[config.mk]
export PLATFORM = ihp-sg13g2
export DESIGN_NAME = keypad_scanner
export DESIGN_NICKNAME = d
export VERILOG_FILES = /design/src/rtl/keypad_pkg.sv /design/src/rtl/keypad_sync.sv /design/src/rtl/keypad_scanner.sv
export SDC_FILE = /design/constraint.sdc
export NUM_CORES = 1
export LEC_CHECK = 0
export BUFFER_PORTS_ARGS = -buffer_cell sg13g2_buf_2
export CAP_MARGIN = 20
export CELL_PAD_IN_SITES_DETAIL_PLACEMENT = 2
export CELL_PAD_IN_SITES_GLOBAL_PLACEMENT = 2
export CORE_AREA = 20 20 135 138
export CTS_CLUSTER_SIZE = 5
export DETAILED_ROUTE_END_ITERATION = 8
export DIE_AREA = 0 0 155 158
export PLACE_DENSITY_LB_ADDON = 0.1
export SLEW_MARGIN = 20
export SYNTH_ARGS = -nofsm -noshare
export SYNTH_HDL_FRONTEND = slang
export SYNTH_SLANG_ARGS = --single-unit
[constraint.sdc]
create_clock -name clock -period 1.5 [get_ports clock]
set_input_delay 0.075 -clock clock [delete_from_list [all_inputs] [get_ports clock]]
set_output_delay 0.075 -clock clock [all_outputs]
set_load 0.03 [all_outputs]
[src/rtl/keypad_pkg.sv]
// Shared types and constants for the 4x4 keypad scanner.
package keypad_pkg;

    typedef enum logic [1:0] {
        SCAN,
        PRESS_DB,
        HELD,
        REL_DB
    } kp_state_t;

    localparam int KP_ROWS = 4;
    localparam int KP_COLS = 4;

    localparam logic [3:0] KEY_CLEAR = 4'd11;

    // Index of the lowest-numbered row pulled low; callers ensure at least one is low.
    function automatic logic [1:0] lowest_low(input logic [KP_ROWS-1:0] rows);
        logic [1:0] idx;
        idx = 2'd0;
        for (int i = KP_ROWS - 1; i >= 0; i--) begin
            if (!rows[i]) begin
                idx = 2'(i);
            end
        end
        return idx;
    endfunction

    function automatic logic [KP_COLS-1:0] col_drive(input logic [1:0] c);
        return ~(KP_COLS'(1) << c);
    endfunction

endpackage

[src/rtl/keypad_sync.sv]
// Two-flop synchroniser for the asynchronous keypad rows; resets to all-ones (rows idle high).
module keypad_sync #(
    parameter int WIDTH = 4
) (
    input  logic             clock,
    input  logic             reset,
    input  logic [WIDTH-1:0] d,
    output logic [WIDTH-1:0] q
);

    logic [WIDTH-1:0] meta;

    always_ff @(posedge clock or posedge reset) begin
        if (reset) begin
            meta <= '1;
            q    <= '1;
        end else begin
            meta <= d;
            q    <= meta;
        end
    end

endmodule

[src/rtl/keypad_scanner.sv]
// 4x4 keypad scanner with press/release debounce and a one-cycle newkey pulse per key event.
// Define KEYPAD_AUTOREPEAT_EN to re-emit newkey every REPEAT cycles while a key is held.
module keypad_scanner
    import keypad_pkg::*;
#(
    parameter int SCAN_DIV = 5000,
    parameter int DEBOUNCE = 50000
`ifdef KEYPAD_AUTOREPEAT_EN
    ,
    parameter int REPEAT   = 2500000
`endif
) (
    input  logic               clock,
    input  logic               reset,
    input  logic [KP_ROWS-1:0] row,
    output logic [KP_COLS-1:0] col,
    output logic               newkey,
    output logic [3:0]         keycode
);

    localparam int MAX_SD = (SCAN_DIV > DEBOUNCE) ? SCAN_DIV : DEBOUNCE;
`ifdef KEYPAD_AUTOREPEAT_EN
    localparam int MAX_P  = (MAX_SD > REPEAT) ? MAX_SD : REPEAT;
`else
    localparam int MAX_P  = MAX_SD;
`endif
    localparam int CW = $clog2(MAX_P);

    localparam logic [CW-1:0] SCAN_LAST = CW'(SCAN_DIV - 1);
    localparam logic [CW-1:0] DB_LAST   = CW'(DEBOUNCE - 1);
`ifdef KEYPAD_AUTOREPEAT_EN
    localparam logic [CW-1:0] REP_LAST  = CW'(REPEAT - 1);
`endif

    function automatic logic [CW-1:0] sat_inc(input logic [CW-1:0] v);
        return (v == '1) ? v : v + CW'(1);
    endfunction

    logic [KP_ROWS-1:0] rs;

    kp_state_t     state, state_n;
    logic [1:0]    c, c_n;
    logic [1:0]    r, r_n;
    logic [CW-1:0] scan_cnt, scan_cnt_n;
    logic [CW-1:0] db_cnt, db_cnt_n;
    logic          newkey_n;
    logic [3:0]    keycode_n;
`ifdef KEYPAD_AUTOREPEAT_EN
    logic [CW-1:0] rep_cnt, rep_cnt_n;
`endif

    keypad_sync #(
        .WIDTH(KP_ROWS)
    ) u_sync (
        .clock(clock),
        .reset(reset),
        .d    (row),
        .q    (rs)
    );

    // NOTE: every register gets an explicit async reset value; nothing is left to power-up state.
    always_ff @(posedge clock or posedge reset) begin
        if (reset) begin
            state    <= SCAN;
            c        <= 2'd0;
            r        <= 2'd0;
            scan_cnt <= '0;
            db_cnt   <= '0;
            col      <= col_drive(2'd0);
            newkey   <= 1'b0;
            keycode  <= 4'h0;
`ifdef KEYPAD_AUTOREPEAT_EN
            rep_cnt  <= '0;
`endif
        end else begin
            // NOTE: non-blocking so every register samples pre-edge values, as the hardware does.
            state    <= state_n;
            c        <= c_n;
            r        <= r_n;
            scan_cnt <= scan_cnt_n;
            db_cnt   <= db_cnt_n;
            col      <= col_drive(c_n);
            newkey   <= newkey_n;
            keycode  <= keycode_n;
`ifdef KEYPAD_AUTOREPEAT_EN
            rep_cnt  <= rep_cnt_n;
`endif
        end
    end

    always_comb begin
        // NOTE: defaults first so every path assigns every output and no latch is inferred.
        state_n    = state;
        c_n        = c;
        r_n        = r;
        scan_cnt_n = scan_cnt;
        db_cnt_n   = db_cnt;
        newkey_n   = 1'b0;
        keycode_n  = keycode;
`ifdef KEYPAD_AUTOREPEAT_EN
        rep_cnt_n  = rep_cnt;
`endif

        unique case (state)
            SCAN: begin
                if (scan_cnt == SCAN_LAST) begin
                    scan_cnt_n = '0;
                    if (&rs) begin
                        c_n = c + 2'd1;
                    end else begin
                        r_n      = lowest_low(rs);
                        db_cnt_n = '0;
                        state_n  = PRESS_DB;
                    end
                end else begin
                    scan_cnt_n = sat_inc(scan_cnt);
                end
            end

            PRESS_DB: begin
                if (rs[r]) begin
                    c_n        = c + 2'd1;
                    scan_cnt_n = '0;
                    state_n    = SCAN;
                end else if (db_cnt == DB_LAST) begin
                    newkey_n  = 1'b1;
                    keycode_n = {r, c};
                    db_cnt_n  = '0;
                    state_n   = HELD;
`ifdef KEYPAD_AUTOREPEAT_EN
                    rep_cnt_n = '0;
`endif
                end else begin
                    db_cnt_n = sat_inc(db_cnt);
                end
            end

            HELD: begin
                if (rs[r]) begin
                    db_cnt_n  = '0;
                    state_n   = REL_DB;
`ifdef KEYPAD_AUTOREPEAT_EN
                    rep_cnt_n = '0;
                end else if (rep_cnt == REP_LAST) begin
                    newkey_n  = 1'b1;
                    rep_cnt_n = '0;
                end else begin
                    rep_cnt_n = sat_inc(rep_cnt);
`endif
                end
            end

            REL_DB: begin
                // A low glitch during release drops back to HELD without a new event.
                if (!rs[r]) begin
                    db_cnt_n = '0;
                    state_n  = HELD;
                end else if (db_cnt == DB_LAST) begin
                    c_n        = 2'd0;
                    scan_cnt_n = '0;
                    db_cnt_n   = '0;
                    state_n    = SCAN;
                end else begin
                    db_cnt_n = sat_inc(db_cnt);
                end
            end

            default: state_n = SCAN;
        endcase
    end

endmodule

[ihp-sg13g2_excerpts/config.mk]
# From ihp-sg13g2/config.mk (excerpt)
# The design's config.mk overrides what is set with ?=.
export DONT_USE_CELLS += \
sg13g2_lgcp_1 \
sg13g2_sighold \
sg13g2_slgcp_1 \
sg13g2_dfrbp_2
export CORE_MARGIN ?= 17.5
export PLACE_DENSITY ?= 0.65
export MIN_ROUTING_LAYER    ?= Metal2
export MAX_ROUTING_LAYER    ?= Metal5
[ihp-sg13g2_excerpts/tech.lef]
# From ihp-sg13g2/lef/sg13g2_tech.lef (excerpt)
LAYER Metal2
  TYPE ROUTING ;
  DIRECTION VERTICAL ;
  PITCH 0.48 ;
  WIDTH 0.20 ;
END Metal2
LAYER Metal3
  TYPE ROUTING ;
  DIRECTION HORIZONTAL ;
  PITCH 0.42 ;
  WIDTH 0.20 ;
END Metal3
LAYER Metal4
  TYPE ROUTING ;
  DIRECTION VERTICAL ;
  PITCH 0.48 ;
  WIDTH 0.20 ;
END Metal4
LAYER Metal5
  TYPE ROUTING ;
  DIRECTION HORIZONTAL ;
  PITCH 0.42 ;
  WIDTH 0.20 ;
END Metal5
# From ihp-sg13g2/lef/sg13g2_stdcell.lef (excerpt)
SITE CoreSite
  CLASS CORE ;
  SIZE 0.48 BY 3.78 ;
END CoreSite
[ihp-sg13g2_excerpts/setRC.tcl]
# From ihp-sg13g2/setRC.tcl (excerpt)
# kohm/um and pF/um, for estimates until the routed wires are extracted.
set_layer_rc -layer Metal2 -resistance 2.53519E-03 -capacitance 1.69121E-04
set_layer_rc -layer Metal3 -resistance 1.54329E-03 -capacitance 1.82832E-04
set_layer_rc -layer Metal4 -resistance 6.31424E-04 -capacitance 1.66454E-04
set_layer_rc -layer Metal5 -resistance 6.84051E-04 -capacitance 8.57431E-05
set_wire_rc -signal -resistance 2.07259E-03 -capacitance 1.73072E-04
set_wire_rc -clock -resistance 2.48603E-03 -capacitance 1.44812E-04
[ihp-sg13g2_excerpts/cells.lib]
/* An excerpt, not the whole library; the values are those that the flow read. It holds, for a
   selection of cell families, the type with the most instances after synthesis of the first run. It
   also covers part of the worst setup path after layout of the first run. Some of that path's arcs
   have their delay table, in full. Of an arc's conditions, only those that set its delay on the
   path are kept. Further tables are examples, with their first few index points only. Everything
   else is left out. */
/* ihp-sg13g2/lib/sg13g2_stdcell_typ_1p20V_25C.lib */
library (sg13g2_stdcell_typ_1p20V_25C) {
  delay_model : table_lookup;
  capacitive_load_unit (1,pf);
  leakage_power_unit : "1pW";
  time_unit : "1ns";
  voltage_unit : "1V";
  nom_temperature : 25;
  nom_voltage : 1.2;
  operating_conditions (sg13g2_stdcell_typ_1p20V_25C) {
    process : 1;
    temperature : 25;
    voltage : 1.2;
  }
  lu_table_template (TIMING_DELAY_7x7ds1) {
    variable_1 : input_net_transition;
    variable_2 : total_output_net_capacitance;
  }
  power_lut_template (passive_POWER_7x1ds1) {
    variable_1 : input_transition_time;
  }
  cell (sg13g2_dfrbpq_1) {
    area : 48.9888;
    cell_leakage_power : 510.516;
    pin (Q) {
      direction : "output";
      function : "IQ";
      timing () {
        related_pin : "CLK";
        timing_sense : non_unate;
        timing_type : rising_edge;
        cell_fall (TIMING_DELAY_7x7ds1) {
          index_1 ("0.0186, 0.0966, 0.174, 0.3294, 0.6408, 1.263, 2.5074");
          index_2 ("0.001, 0.0234, 0.039, 0.0648, 0.108, 0.18, 0.3");
          values ( \
            "0.154285, 0.209118, 0.243731, 0.300859, 0.396453, 0.555453, 0.820278", \
            "0.191894, 0.246853, 0.281603, 0.338701, 0.434144, 0.593605, 0.857955", \
            "0.217177, 0.272107, 0.306819, 0.363899, 0.459339, 0.618299, 0.883161", \
            "0.253708, 0.308658, 0.343414, 0.400468, 0.495945, 0.654813, 0.919667", \
            "0.304544, 0.359502, 0.394272, 0.451322, 0.546755, 0.705678, 0.97054", \
            "0.373717, 0.428682, 0.463415, 0.520528, 0.615938, 0.774976, 1.03977", \
            "0.460282, 0.51517, 0.549932, 0.607023, 0.702482, 0.861511, 1.12629" \
          );
        }
      }
    }
    pin (CLK) {
      direction : "input";
      capacitance : 0.00276968;
      internal_power () {
        rise_power (passive_POWER_7x1ds1) {
          index_1 ("0.0186, 0.0966, 0.174");
          values ( \
            "0.0110468, 0.0106605, 0.0106869" \
          );
        }
      }
    }
    pin (D) {
      direction : "input";
      capacitance : 0.00141962;
    }
    pin (RESET_B) {
      direction : "input";
      capacitance : 0.00508666;
    }
    ff (IQ,IQN) {
      clear : "RESET_B'";
      clocked_on : "CLK";
      next_state : "D";
    }
  }
  cell (sg13g2_nand2_1) {
    area : 7.2576;
    cell_leakage_power : 81.2456;
    pin (Y) {
      direction : "output";
      function : "!(A*B)";
    }
    pin (A) {
      direction : "input";
      capacitance : 0.00288593;
    }
    pin (B) {
      direction : "input";
      capacitance : 0.00297812;
    }
  }
  cell (sg13g2_nand4_1) {
    area : 10.8864;
    pin (Y) {
      direction : "output";
      function : "!(A*B*C*D)";
      timing () {
        related_pin : "B";
        timing_sense : negative_unate;
        timing_type : combinational;
        cell_fall (TIMING_DELAY_7x7ds1) {
          index_1 ("0.0186, 0.0966, 0.174, 0.3294, 0.6408, 1.263, 2.5074");
          index_2 ("0.001, 0.0234, 0.039, 0.0648, 0.108, 0.18, 0.3");
          values ( \
            "0.0712232, 0.249198, 0.371532, 0.573904, 0.912287, 1.4768, 2.41725", \
            "0.0971045, 0.281225, 0.404159, 0.607289, 0.945852, 1.51009, 2.45048", \
            "0.115536, 0.311595, 0.435433, 0.638403, 0.97753, 1.54208, 2.48256", \
            "0.142168, 0.366828, 0.495835, 0.701153, 1.0408, 1.60588, 2.54714", \
            "0.179651, 0.458491, 0.602686, 0.821321, 1.16821, 1.73442, 2.67545", \
            "0.235331, 0.597597, 0.774187, 1.02576, 1.4034, 1.98936, 2.93715", \
            "0.322433, 0.80121, 1.02814, 1.34115, 1.78887, 2.44142, 3.4374" \
          );
        }
      }
    }
    pin (A) {
      direction : "input";
      capacitance : 0.00287103;
    }
    pin (B) {
      direction : "input";
      capacitance : 0.00301034;
    }
    pin (C) {
      direction : "input";
      capacitance : 0.00302907;
    }
    pin (D) {
      direction : "input";
      capacitance : 0.00299934;
    }
  }
  cell (sg13g2_o21ai_1) {
    area : 9.072;
    cell_leakage_power : 126.64;
    pin (Y) {
      direction : "output";
      function : "!((A1+A2)*B1)";
      timing () {
        related_pin : "B1";
        timing_sense : negative_unate;
        timing_type : combinational;
        when : "(!A1 * A2)";
        cell_rise (TIMING_DELAY_7x7ds1) {
          index_1 ("0.0186, 0.0966, 0.174, 0.3294, 0.6408, 1.263, 2.5074");
          index_2 ("0.001, 0.0234, 0.039, 0.0648, 0.108, 0.18, 0.3");
          values ( \
            "0.0262113, 0.103863, 0.156151, 0.242507, 0.386914, 0.627693, 1.0289", \
            "0.049992, 0.147256, 0.200681, 0.287231, 0.43188, 0.672791, 1.0747", \
            "0.0625123, 0.18345, 0.241251, 0.329751, 0.474512, 0.715363, 1.11694", \
            "0.0802571, 0.241576, 0.311932, 0.411152, 0.56194, 0.803997, 1.20556", \
            "0.103777, 0.328262, 0.421662, 0.547293, 0.722422, 0.979961, 1.38616", \
            "0.13537, 0.446501, 0.576663, 0.744918, 0.972709, 1.28196, 1.72688", \
            "0.176977, 0.604649, 0.788552, 1.02673, 1.33513, 1.7471, 2.29607" \
          );
        }
      }
    }
    pin (A1) {
      direction : "input";
      capacitance : 0.00337155;
    }
    pin (A2) {
      direction : "input";
      capacitance : 0.0033406;
    }
    pin (B1) {
      direction : "input";
      capacitance : 0.00320963;
    }
  }
}
# --- Word level (Yosys, flattened, before mapping) ---
# Cells that the tools add are included.
totals:
  ff_bits: 55
  elab_cells: 79
  input_bits: 6
op_classes:
  n_eq_ne: 17
  addsub: 3
  muxes: 36
  magnitude_cmp: 1
  n_shift: 1
  n_bitwise: 3
  reduce_logical: 8
op_table:
  columns: ["cell", "n"]
  rows:
  - ["16-bit two-way mux", 11]
  - ["16-bit one-hot mux with 4 select lines", 1]
  - ["16-bit == test (second input constant)", 3]
  - ["16-bit one-hot mux with 3 select lines", 1]
  - ["16-bit by 1-bit adder with 16-bit output (second input constant)", 2]
  - ["2-bit two-way mux", 16]
  - ["16-bit by 13-bit == test with 1-bit output (second input constant)", 1]
  - ["2-bit != test (second input constant)", 7]
  - ["5-bit AND reduction", 2]
  - ["3-bit != test (second input constant)", 3]
  - ["2-bit one-hot mux with 4 select lines", 1]
  - ["4-bit AND reduction", 2]
  - ["2-bit one-hot mux with 3 select lines", 1]
  - ["3-bit AND reduction", 2]
  - ["2-bit == test (second input constant)", 2]
  - ["1-bit two-way mux", 4]
  - ["4-bit NOT", 1]
  - ["1-bit by 2-bit << shifter with 4-bit output (first input constant)", 1]
  - ["2-bit by 3-bit < comparator with 1-bit output (second input constant)", 1]
  - ["3-bit nonzero test", 1]
  - ["2-bit by 1-bit adder with 2-bit output (second input constant)", 1]
  - ["1-bit binary-select mux with 2-bit select", 1]
  - ["2-bit by 1-bit == test with 1-bit output (second input constant)", 1]
  - ["2-bit logical NOT", 1]
  - ["1-bit NOT", 2]

# --- Depth between registers and ports, before layout ---
# Gate-level depths: netlist of the first run.
logic_depth:
  ltp_word: 6
  depth_mapped: 8

# --- Cells and area by module ---
# A second synthesis of the first run with hierarchy kept.
hier_totals:
  hier_cells: 373
  hier_area_um2: 5649.1
by_module_without_submodules:
  columns: ["module", "area_each_um2", "n_inst", "cells_each"]
  rows:
  - ["keypad_scanner", 5191.9, 1, 356]
  - ["keypad_sync", 457.2, 1, 17]

# --- Worst setup path after synthesis of the first run ---
# Ideal clock, no wire load.
synth_path:
  path_type: "flip-flop to flip-flop"
  start: "reg scan_cnt[0]"
  end: "reg db_cnt[5]"
  path_slack_ns: 0.186
  stages_incl_launch_ff: 8
  t_arrival_ns: 1.195
  setup_ns: 0.119
  path_buffers: 1
  cell_sequence: "dfrbpq_1 -> nand3_1 -> nor3_2 -> nand4_1 -> nand3_1 -> buf_8 -> o21ai_1 -> a21o_1"
synth_via:
  elab_chain_len: 3
synth_lines:
  columns: ["item", "line_no", "rtl"]
  rows:
  - ["from (decl)", "keypad_scanner.sv:44", "logic [CW-1:0] scan_cnt, scan_cnt_n;"]
  - ["from (signal assigned)", "keypad_scanner.sv:80", "scan_cnt <= scan_cnt_n;"]
  - ["16-bit by 13-bit == test with 1-bit output", "keypad_scanner.sv:106", "if (scan_cnt == SCAN_LAST) begin"]
  - ["2-bit != test (no source line)", null, null]
  - ["4-bit AND reduction (no source line)", null, null]
  - ["to (signal assigned)", "keypad_scanner.sv:81", "db_cnt <= db_cnt_n;"]
  - ["to (decl)", "keypad_scanner.sv:45", "logic [CW-1:0] db_cnt, db_cnt_n;"]
# Every way passes these cells.
# A chain may end at the register's enable or synchronous reset.

# --- Worst setup path after layout of the first run ---
layout_path:
  start: "reg scan_cnt[6]"
  end: "reg col[3]"
layout_via:
  elab_chain_len: 5
layout_lines:
  columns: ["item", "line_no", "rtl"]
  rows:
  - ["16-bit by 13-bit == test with 1-bit output", "keypad_scanner.sv:106", null]
  - ["2-bit two-way mux", "keypad_scanner.sv:106", null]
  - ["2-bit one-hot mux with 3 select lines", "keypad_scanner.sv:104", "unique case (state)"]
  - ["1-bit by 2-bit << shifter with 4-bit output", "keypad_pkg.sv:29", "return ~(KP_COLS'(1) << c);"]
  - ["4-bit NOT", "keypad_pkg.sv:29", null]
  - ["to (signal assigned)", "keypad_scanner.sv:69", "col <= col_drive(2'd0);"]
  - ["to (signal assigned)", "keypad_scanner.sv:82", "col <= col_drive(c_n);"]
  - ["to (decl)", "keypad_scanner.sv:16", "output logic [KP_COLS-1:0] col,"]
# Every way passes these cells.

# --- The excerpt's cells in the synthesized netlist of the first run ---
synth_cell_usage:
  columns: ["lib_cell", "n", "total_area_um2"]
  rows:
  - ["dfrbpq_1", 55, 2694.4]
  - ["o21ai_1", 49, 444.5]
  - ["nand2_1", 28, 203.2]
  - ["nand4_1", 14, 152.4]
  - ["other types (27)", 181, 1757.9]
  - ["total", 327, 5252.5]

# --- Cell delays on the worst setup path of the routed design of the first run ---
# Extracted parasitics: loads include the wires, and delays are computed at the effective capacitance, not at the whole load.
layout_launch:
  path_type: "flip-flop to flip-flop"
  launch_clock_arrival_ns: 0.2412
layout_path_arcs:
  columns: ["lib_cell", "pins", "edge_in_out", "wire_delay_in_ns", "input_transition_ns", "load_cap_pF", "arc_delay_ns", "t_out_ns"]
  rows:
  - ["dfrbpq_1", "CLK->Q", "rise->fall", 0.0000, 0.0513, 0.0271, 0.2329, 0.4740]
  - ["nor4_1", "B->Y", "fall->rise", 0.0006, 0.0889, 0.0031, 0.1591, 0.6337]
  - ["and3_1", "C->X", "rise->rise", 0.0000, 0.1182, 0.0102, 0.1690, 0.8027]
  - ["buf_2", "A->X", "rise->rise", 0.0002, 0.0588, 0.0264, 0.1144, 0.9172]
  - ["nand4_1", "B->Y", "rise->fall", 0.0004, 0.0640, 0.0068, 0.1333, 1.0509]
  - ["o21ai_1", "B1->Y", "fall->rise", 0.0001, 0.1246, 0.0309, 0.1866, 1.2376]
  - ["buf_1", "A->X", "rise->rise", 0.0004, 0.3287, 0.0062, 0.1489, 1.3869]
  - ["o21ai_1", "A2->Y", "rise->fall", 0.0001, 0.0448, 0.0042, 0.0609, 1.4479]
  - ["a21oi_1", "A1->Y", "fall->rise", 0.0000, 0.0571, 0.0033, 0.0734, 1.5213]
layout_capture:
  t_arrival_ns: 1.5214
  required_ns: 1.6141
  path_slack_ns: 0.0928

==> impl_metrics.tcl, run 1 <==
set metrics [dict create \
    status "complete, no violations" \
    fin_setup_tns_ns 0 \
    wl_per_cell_um 27.3 \
    crit_top_cell "sg13g2_o21ai_1" \
    finalCoreUtilization_pct 46.4 \
    grt_pass1_vias 2804 \
    worst_reg_to_reg_cells 8 \
    floorplan.rows 30 \
    syn_avg_cell_area_um2 16.1 \
    grt_usage_pct 6.48 \
    report.power.total_mw 2.56 \
    synth_largest_area_cell "sg13g2_dfrbpq_1" \
    vias_per_cell 6.29 \
    root_buffer "sg13g2_buf_4" \
    final_max_slew_viol_count 0 \
    setup.worst_path.end_class "register" \
    maximum_fanout_encountered_on_the_critical_timing_path 6 \
    power_leakage_nw 449 \
    fanout_violations 0 \
    yosys-top-cells-area "sg13g2_dfrbpq_1 (51%), sg13g2_o21ai_1 (8.5%), sg13g2_a21oi_1 (4.3%)" \
    final-hold-violation-count 0 \
    synth-seq-area-share_pct 51.3 \
    place_hpwl_um 8400 \
    num_antenna_cells 0 \
    yosys_register_bits 55 \
    synth_flop_cell "sg13g2_dfrbpq_1" \
    dieHeight_um 158 \
    grt_pass1_wl_um 18100 \
    cp_slowest_cell "sg13g2_dfrbpq_1" \
    num-fill-cells 869 \
    mappedNetlistNets 333 \
    largest_net_degree_at_the_start_of_global_routing 9 \
    final_net_count 414 \
    worst_setup_hold_path_clk_slew_ns 0.06 \
    worst_slew_margin_rel_pct 85.7 \
    drive_gt1_share_pct 12.0 \
    power.density_nw_per_um2 425 \
    timing.hold.worst.class "in -> async" \
    cts_tree "built" \
    synth.lib_cells_used.distinct 31 \
    firstDrtPassIters 4 \
    drv.max_cap_violation_count 0 \
    detail-route-antenna-nets 0 \
    initial_core_utilization_pct 40.4 \
    clk_latency_ns 0.25 \
    min_tclk_post_route_ns 1.41 \
    worst_r2r_startpoint "scan_cnt[6]" \
    synthCells 327 \
    layout-area-overhead-vs-synth_pct 14.8 \
    clock-skew-final_ns 0.0111 \
    port_buffers 14 \
    first_iter_violations 136 \
    cts.htree.levels 3 \
    required_ns 1.61 \
    metal4WireLength_um 88 \
    synth_area_um2 5250 \
    fmax_mhz 711 \
    post-place-cells 382 \
    synthDominantCellAreaShare_pct 51.3 \
    ctsLongestPathBuffers 2 \
    ys_warn_count 1 \
    gp_routability_congestion 0.469 \
    vdd_ir_max_uv 16700 \
    r2r-end "col[3]" \
    crit_chain "nor4_1 -> and3_1 -> buf_2 -> nand4_1 -> o21ai_1 -> buf_1 -> o21ai_1 -> a21oi_1" \
    cts.sink_count 55 \
    core-area_um2 13000 \
    well_tap_count 0 \
    arrival_ns 1.52 \
    cts_buffers 9 \
    setup_viol_count_final 0 \
    die_area_um2 24500 \
    drc_errors 0 \
    route.metal3.wl_um 4600 \
    setup_slack_reg_to_reg_ns 0.09 \
    finalNonFillerCells 407 \
    final_min_period_over_clock_period_pct 93.8 \
    globalRouteOverflowTotal 0 \
    cp-start-kind "register" \
    setup.worst_path.class "reg -> reg" \
    finalWirelength_um 11100 \
    wirelength_metal2_um 6420 \
    total_vias_in_the_final_route 2560 \
    tightest_slew_ns 0.359 \
    die-width_um 155 \
    io-pin-count 15 \
    antenna_found_initial 0 \
    timing.critical_path.slowest_cell_delay_ns 0.23 \
]
registers in the layout, summed over array words and instances, names as in the netlist:
| name | cells |
|---|---|
| u_sync.q | 4 |
| u_sync.meta | 4 |
| keycode | 4 |
| state | 2 |
| c | 2 |
| newkey | 1 |
| col | 4 |
| r | 2 |
| db_cnt | 16 |
| scan_cnt | 16 |
layout make-up:
type	count	area [µm²]	area share [%]
timing repair buffer	79	699	11.6
clock inverter	1	5.44	0.0903
multi-input combinational	235	2340	38.9
clock buffer	9	131	2.17
sequential	55	2700	44.8
inverter	28	152	2.53
cells in the mapped netlist (7+ instances only):
master,count
sg13g2_and3_1,8
sg13g2_dfrbpq_1,55
sg13g2_a21oi_1,25
sg13g2_and2_1,10
sg13g2_nand4_1,14
sg13g2_nand2b_1,7
sg13g2_inv_1,28
sg13g2_nand2_1,28
sg13g2_nand3_1,14
sg13g2_o21ai_1,49
sg13g2_nor3_1,8
sg13g2_a21o_1,12
sg13g2_nor2_1,25
worst max-delay path: cells and delay by family, from the launching register on:
kind                   cells  cell delay, ns
AOI/OAI and AO/OA          3            0.32
and+or+nand+nor            3            0.46
buffers and inverters      2            0.26
DFF                        1            0.23
report_power, final:
part	switching, mW	internal, mW
Sequential	0.00411	1.97
Clock	0.324	0.224
Combinational	0.0293	0.0172
Total	0.358	2.21
worst max path at each step:
stage,end,cells after the start,from
6_report,col[3],8,scan_cnt[6]
5_1_grt,col[3],8,scan_cnt[5]
4_1_cts,col[2],8,scan_cnt[7]
3_5_place_dp,col[2],8,scan_cnt[7]
3_3_place_gp,db_cnt[1],8,scan_cnt[8]
2_1_floorplan,db_cnt[5],7,scan_cnt[0]
cells in the final DEF, fill, tap and decap left out, types with 2 or more instances in the layout:
cell type             count
sg13g2_and4_1             2
sg13g2_xnor2_1            2
sg13g2_a22oi_1            6
sg13g2_nand4_1           14
sg13g2_nor3_2             4
sg13g2_a21oi_1           25
sg13g2_buf_2             23
sg13g2_buf_8              2
sg13g2_nand2_1           28
sg13g2_or4_1              2
sg13g2_buf_1             48
sg13g2_a21o_1            12
sg13g2_or2_1              3
sg13g2_dlygate4sd3_1      4
sg13g2_nand3_1           14
sg13g2_nor4_2             3
sg13g2_dfrbpq_1          52
sg13g2_o21ai_1           49
sg13g2_nor4_1             5
sg13g2_buf_4             11
sg13g2_mux2_1             5
sg13g2_and3_1             8
sg13g2_inv_1             29
sg13g2_nand2b_1           7
sg13g2_nor3_1             6
sg13g2_and2_1            10
sg13g2_nor2_1            24
sg13g2_dfrbpq_2           3
stage by stage:
step	hold slack [ns]	setup slack [ns]	instance area, µm²
global route	0.207	-0.0177	6030
global placement	0.182	0.117	5700
CTS	0.200	0.0162	5900
detailed placement	0.185	0.0550	5700
floorplan	0.126	0.186	5250
finish	0.198	0.0928	6030
cells by family (layout without fill, tap and decap cells):
group	count (synthesis)	after routing	share of synthesized area [%]
simple gates	133	133	23.6
compound gates	94	94	17.5
flops	55	55	51.3
buf+inv	37	117	4.63
mux	6	6	2.45
xor+xnor	2	2	0.553
timing repair:
item / in CTS / in global routing
gates resized for setup: 0 / 10
setup buffers: 0 / 11
endpoints found under the hold margin: 4 / 0
hold buffers: 4 / 0
setup endpoints to repair: 0 / 32
per-layer routing:
layer,vias up,track usage [%],part of all wire [%]
Metal5,-,0,0
Metal1,1363,-,-
Metal4,0,0,0.79
Metal2,1181,17.6,58
Metal3,16,9.43,41
No activity file was read; power rests on OpenSTA's default activity.
==> inputs of run 2 (changes only) <==
CORE_AREA = 20 20 141 132   (was 20 20 135 138)
DIE_AREA = 0 0 161 152   (was 0 0 155 158)
==> impl_metrics.tcl, run 2 (synthesis gave the netlist of run 1 again) <==
set metrics [dict create \
    status "complete, no violations" \
    cts_tree "built" \
    worstPathBufferInverterCount 1 \
    grt_pass1_wl_um 18100 \
    final_max_slew_viol_count 0 \
    dpl-instance-area_um2 5700 \
    timing.hold.worst.class "in -> async" \
    place_hpwl_um 8380 \
    setup_viol_count_final 0 \
    clockPowerShare_pct 21.1 \
    final-hold-violation-count 0 \
    arrival_ns 1.55 \
    setup.worst_path.end_class "register" \
    gp_routability_congestion 0.470 \
    clock-skew-final_ns 0.0116 \
    worst_slew_margin_rel_pct 86.1 \
    timing.critical_path.slowest_cell_delay_ns 0.23 \
    cts.sink_count 55 \
    cp_top_family "compound AO/OA/AOI/OAI gates" \
    grt_usage_pct 6.27 \
    min_tclk_post_route_ns 1.43 \
    port_buffers 14 \
    layout_common_cells "sg13g2_buf_1 (55), sg13g2_dfrbpq_1 (52), sg13g2_o21ai_1 (49)" \
    drc_errors 0 \
    first_iter_violations 123 \
    root_buffer "sg13g2_buf_4" \
    firstDrtPassIters 4 \
    power.combinational.fraction_pct 1.9 \
    antenna_found_initial 0 \
    well_tap_count 0 \
    finalWirelength_um 11700 \
    crit_top_cell "sg13g2_o21ai_1" \
    io-pin-count 15 \
    crit_chain "and2_1 -> nand4_1 -> o21ai_1 -> a21oi_2 -> buf_2 -> o21ai_1 -> o21ai_1" \
    layout.cell_area.non_filler_um2 6070 \
    maximum_fanout_encountered_on_the_critical_timing_path 6 \
    num_antenna_cells 0 \
    hold-worst-slack_ns 0.135 \
    power_leakage_nw 430 \
    die-width_um 161 \
    biggestRegsByFlops "db_cnt x16, scan_cnt x16" \
    most_frequent_standard_cell_in_the_layout_excluding_fill_and_tap_cells "sg13g2_buf_1" \
    wl_per_cell_um 28.1 \
    grt_pass1_vias 2857 \
    fmax_mhz 700 \
    power_report.internal_total_mw 2.21 \
    cp-start-kind "register" \
    power_switching_uw 349 \
    cts_buffers 9 \
    dieHeight_um 152 \
    layout-area-overhead-vs-synth_pct 15.6 \
    detail-route-antenna-nets 0 \
    tightest_slew_ns 0.349 \
    drv.max_cap_violation_count 0 \
    power.density_nw_per_um2 421 \
    initial_core_utilization_pct 41.2 \
    setup.worst_path.class "reg -> reg" \
    cp_slowest_cell "sg13g2_dfrbpq_1" \
    drive_gt1_share_pct 11.8 \
    final_net_count 422 \
    required_ns 1.62 \
    floorplan.rows 28 \
    worst_setup_hold_path_clk_slew_ns 0.06 \
    vias_per_cell 6.41 \
    die_area_um2 24500 \
    ctsLongestPathBuffers 2 \
    total_vias_in_the_final_route 2659 \
    core-area_um2 12800 \
    fanout_violations 0 \
    largest_net_degree_at_the_start_of_global_routing 9 \
    cts.htree.levels 3 \
    sw_frac_of_total_pct 13.6 \
    vdd_ir_max_uv 4580 \
    finalCoreUtilization_pct 47.6 \
    clk_latency_ns 0.24 \
    globalRouteOverflowTotal 0 \
    final_min_period_over_clock_period_pct 95.3 \
    seq_power_share_pct 77.0 \
]
==> run 2: cell types whose count changed in the layout (fill, tap and decap cells not counted), sizes merged <==
cell | before | now
buf | 84 | 92
==> run 2: area by class of cell <==
type	count	area [µm²]
inverters	28	152
fillers	846	6680
clock buffers	9	131
flip-flops and latches	55	2700
repair buffers	87	749
clock inverters	1	5.44
multi-input cells	235	2340
==> run 2: through the flow <==
| step | cells | total power [mW] | TNS [ns] | setup WS (ns) |
|---|---|---|---|---|
| 2_1_floorplan | 327 | 2.02 | 0 | 0.186 |
| 3_3_place_gp | 383 | 2.04 | 0 | 0.0620 |
| 3_5_place_dp | 383 | 2.04 | 0 | 0.0373 |
| 4_1_cts | 397 | 2.57 | 0 | 0.0164 |
| 5_1_grt | 415 | 2.62 | -0.131 | -0.0469 |
| 6_report | 415 | 2.56 | 0 | 0.0711 |
==> run 2: path summary, 6_finish.rpt <==
kind | startpoint | to | slack [ns] | depth (start not counted)
hold reg to reg | u_sync.meta[3] | u_sync.q[3] | 0.20 | 0
hold / removal | reset | db_cnt[15] | 0.13 | 2
setup / recovery | db_cnt[15] | scan_cnt[10] | 0.07 | 7
min in group clock | u_sync.meta[3] | u_sync.q[3] | 0.20 | 0
setup reg to reg | db_cnt[15] | scan_cnt[10] | 0.07 | 7
max in group asynchronous | reset | col[0] | 0.91 | 4
==> run 2: metal layers <==
layer / global-route usage [%] / vias to the layer above / wire (µm)
Metal5: 0 / - / 19
Metal4: 0 / 2 / 115
Metal3: 9.59 / 33 / 4670
Metal2: 16.3 / 1242 / 6870
Metal1: - / 1382 / -
==> run 2: worst reg2reg max path, delay by kind of cell, from the launching register on <==
family                 cells  stage delay [ns]
flip-flops                 1             0.23
AND/OR/NAND/NOR            2             0.35
AO/OA/AOI/OAI              4             0.61
buffers and inverters      1             0.14
==> run 2: timing repair <==
action	in CTS	in global routing
hold buffers	4	0
setup endpoints to repair	0	31
setup buffers	0	18
resized for setup	0	8
endpoints found under the hold margin	4	0
==> run 2: power by group through the flow <==
stage | Combinational, mW | Sequential, mW | Clock, mW
6_report | 0.0495 | 1.97 | 0.539
5_1_grt | 0.0546 | 1.97 | 0.601
4_1_cts | 0.0490 | 1.97 | 0.556
3_5_place_dp | 0.0426 | 2.00 | 0
3_3_place_gp | 0.0410 | 2.00 | 0
2_1_floorplan | 0.0207 | 2.00 | 0
==> inputs of run 3 (changes only) <==
PLACE_DENSITY = 0.81   (was not set)
PLACE_DENSITY_LB_ADDON = not set   (was 0.1)
==> impl_metrics.tcl, run 3 (synthesis gave the netlist of run 1 again) <==
set metrics [dict create \
    vias_per_cell 6.55 \
    required_ns 1.60 \
    well_tap_count 0 \
    ctsLongestPathBuffers 2 \
    status "complete, no violations" \
    worst_slew_margin_rel_pct 88.2 \
    setup.worst_path.end_class "register" \
    setup_viol_count_final 0 \
    drc_errors 0 \
    layout.cell_area.non_filler_um2 5910 \
    worst_setup_hold_path_clk_slew_ns 0.06 \
    floorplan.rows 28 \
    finalWirelength_um 11200 \
    place_hpwl_um 8180 \
    setup.worst_path.class "reg -> reg" \
    most_frequent_standard_cell_in_the_layout_excluding_fill_and_tap_cells "sg13g2_dfrbpq_1" \
    root_buffer "sg13g2_buf_4" \
    layout_common_cells "sg13g2_dfrbpq_1 (55), sg13g2_o21ai_1 (49), sg13g2_buf_1 (41)" \
    fmax_mhz 711 \
    power_leakage_nw 442 \
    clock-skew-final_ns 0.00934 \
    cts.htree.levels 3 \
    grt_pass1_wl_um 17900 \
    antenna_found_initial 0 \
    cp-start-kind "register" \
    arrival_ns 1.50 \
    final_max_slew_viol_count 0 \
    globalRouteOverflowTotal 0 \
    tightest_slew_ns 0.296 \
    cts_buffers 9 \
    wl_per_cell_um 28.3 \
    final_min_period_over_clock_period_pct 93.7 \
    die-width_um 161 \
    grt_pass1_vias 2748 \
    wirelength_metal2_um 6570 \
    min_tclk_post_route_ns 1.41 \
    timing.hold.worst.class "reg -> reg" \
    initial_core_utilization_pct 41.2 \
    gp_routability_congestion 0.459 \
    total_vias_in_the_final_route 2605 \
    dpl-instance-area_um2 5620 \
    core-area_um2 12800 \
    final_net_count 405 \
    first_iter_violations 164 \
    cts.sink_count 55 \
    fanout_violations 0 \
    firstDrtPassIters 4 \
    finalCoreUtilization_pct 46.4 \
    dieHeight_um 152 \
    io-pin-count 15 \
    drive_gt1_share_pct 10.8 \
    detail-route-antenna-nets 0 \
    power.density_nw_per_um2 433 \
    die_area_um2 24500 \
    route.metal3.wl_um 4500 \
    drv.max_cap_violation_count 0 \
    metal4WireLength_um 173 \
    cts_tree "built" \
    maximum_fanout_encountered_on_the_critical_timing_path 8 \
    largest_net_degree_at_the_start_of_global_routing 9 \
    biggestRegsByFlops "db_cnt x16, scan_cnt x16" \
    num_antenna_cells 0 \
    clk_latency_ns 0.24 \
    port_buffers 14 \
    layout-area-overhead-vs-synth_pct 12.5 \
    vdd_ir_max_uv 4160 \
    final-hold-violation-count 0 \
    grt_usage_pct 6.20 \
]
[run 3: changes by cell type in the layout (fill, tap and decap cells not counted), sizes merged]
cell	previous run	this run
buf	92	75
[run 3: final timing paths]
| path | startpoint | endpoint | slack [ns] | cells past startpoint |
|---|---|---|---|---|
| min | u_sync.meta[1] | u_sync.q[1] | 0.19 | 0 |
| max reg2reg | db_cnt[0] | db_cnt[9] | 0.09 | 7 |
| min in group asynchronous | reset | db_cnt[8] | 0.23 | 2 |
| min reg2reg | u_sync.meta[1] | u_sync.q[1] | 0.19 | 0 |
| max | db_cnt[0] | db_cnt[9] | 0.09 | 7 |
| max in group asynchronous | reset | scan_cnt[0] | 0.96 | 3 |
[run 3: final cells by class]
type / instances / area [µm²]
Sequential cell: 55 / 2690
Timing Repair Buffer: 70 / 590
Inverter: 28 / 152
Clock inverter: 1 / 5.44
Clock buffer: 9 / 131
Fill cell: 840 / 6840
Multi-Input combinational cell: 235 / 2340
[run 3: what timing repair did]
item,4_1_cts,5_1_grt
hold buffers,4,0
gates resized for setup,0,7
setup buffers,0,8
setup endpoints to repair,0,30
hold endpoints to repair,4,0
[run 3: per-layer routing]
metal   share of wire [%]  global-route usage [%]
Metal5                  0                       0
Metal4                1.5                       0
Metal3                 40                    8.96
Metal2                 58                    16.7
[run 3: power by group]
group          internal (mW)  switching (mW)
sequential              1.97         0.00475
combinational         0.0171          0.0304
clock                  0.224           0.315
total                   2.21           0.350
[run 3: critical path: stages, from the launching register on]
cell	delay, ns
sg13g2_dfrbpq_1	0.28
sg13g2_nand4_1	0.14
sg13g2_buf_1	0.16
sg13g2_nor2_1	0.16
sg13g2_nand4_1	0.24
sg13g2_o21ai_1	0.15
sg13g2_nand2_1	0.08
sg13g2_o21ai_1	0.07
[run 3: metrics by stage]
stage | instances | hold WS (ns) | power, mW | setup WS, ns | TNS [ns]
after CTS | 390 | 0.200 | 2.57 | 0.00241 | 0
after global placement | 376 | 0.184 | 2.04 | 0.109 | 0
after detailed placement | 376 | 0.186 | 2.04 | 0.0530 | 0
final | 398 | 0.193 | 2.56 | 0.0939 | 0
after global routing | 398 | 0.197 | 2.62 | -0.0413 | -0.0413
after floorplan | 327 | 0.126 | 2.02 | 0.186 | 0
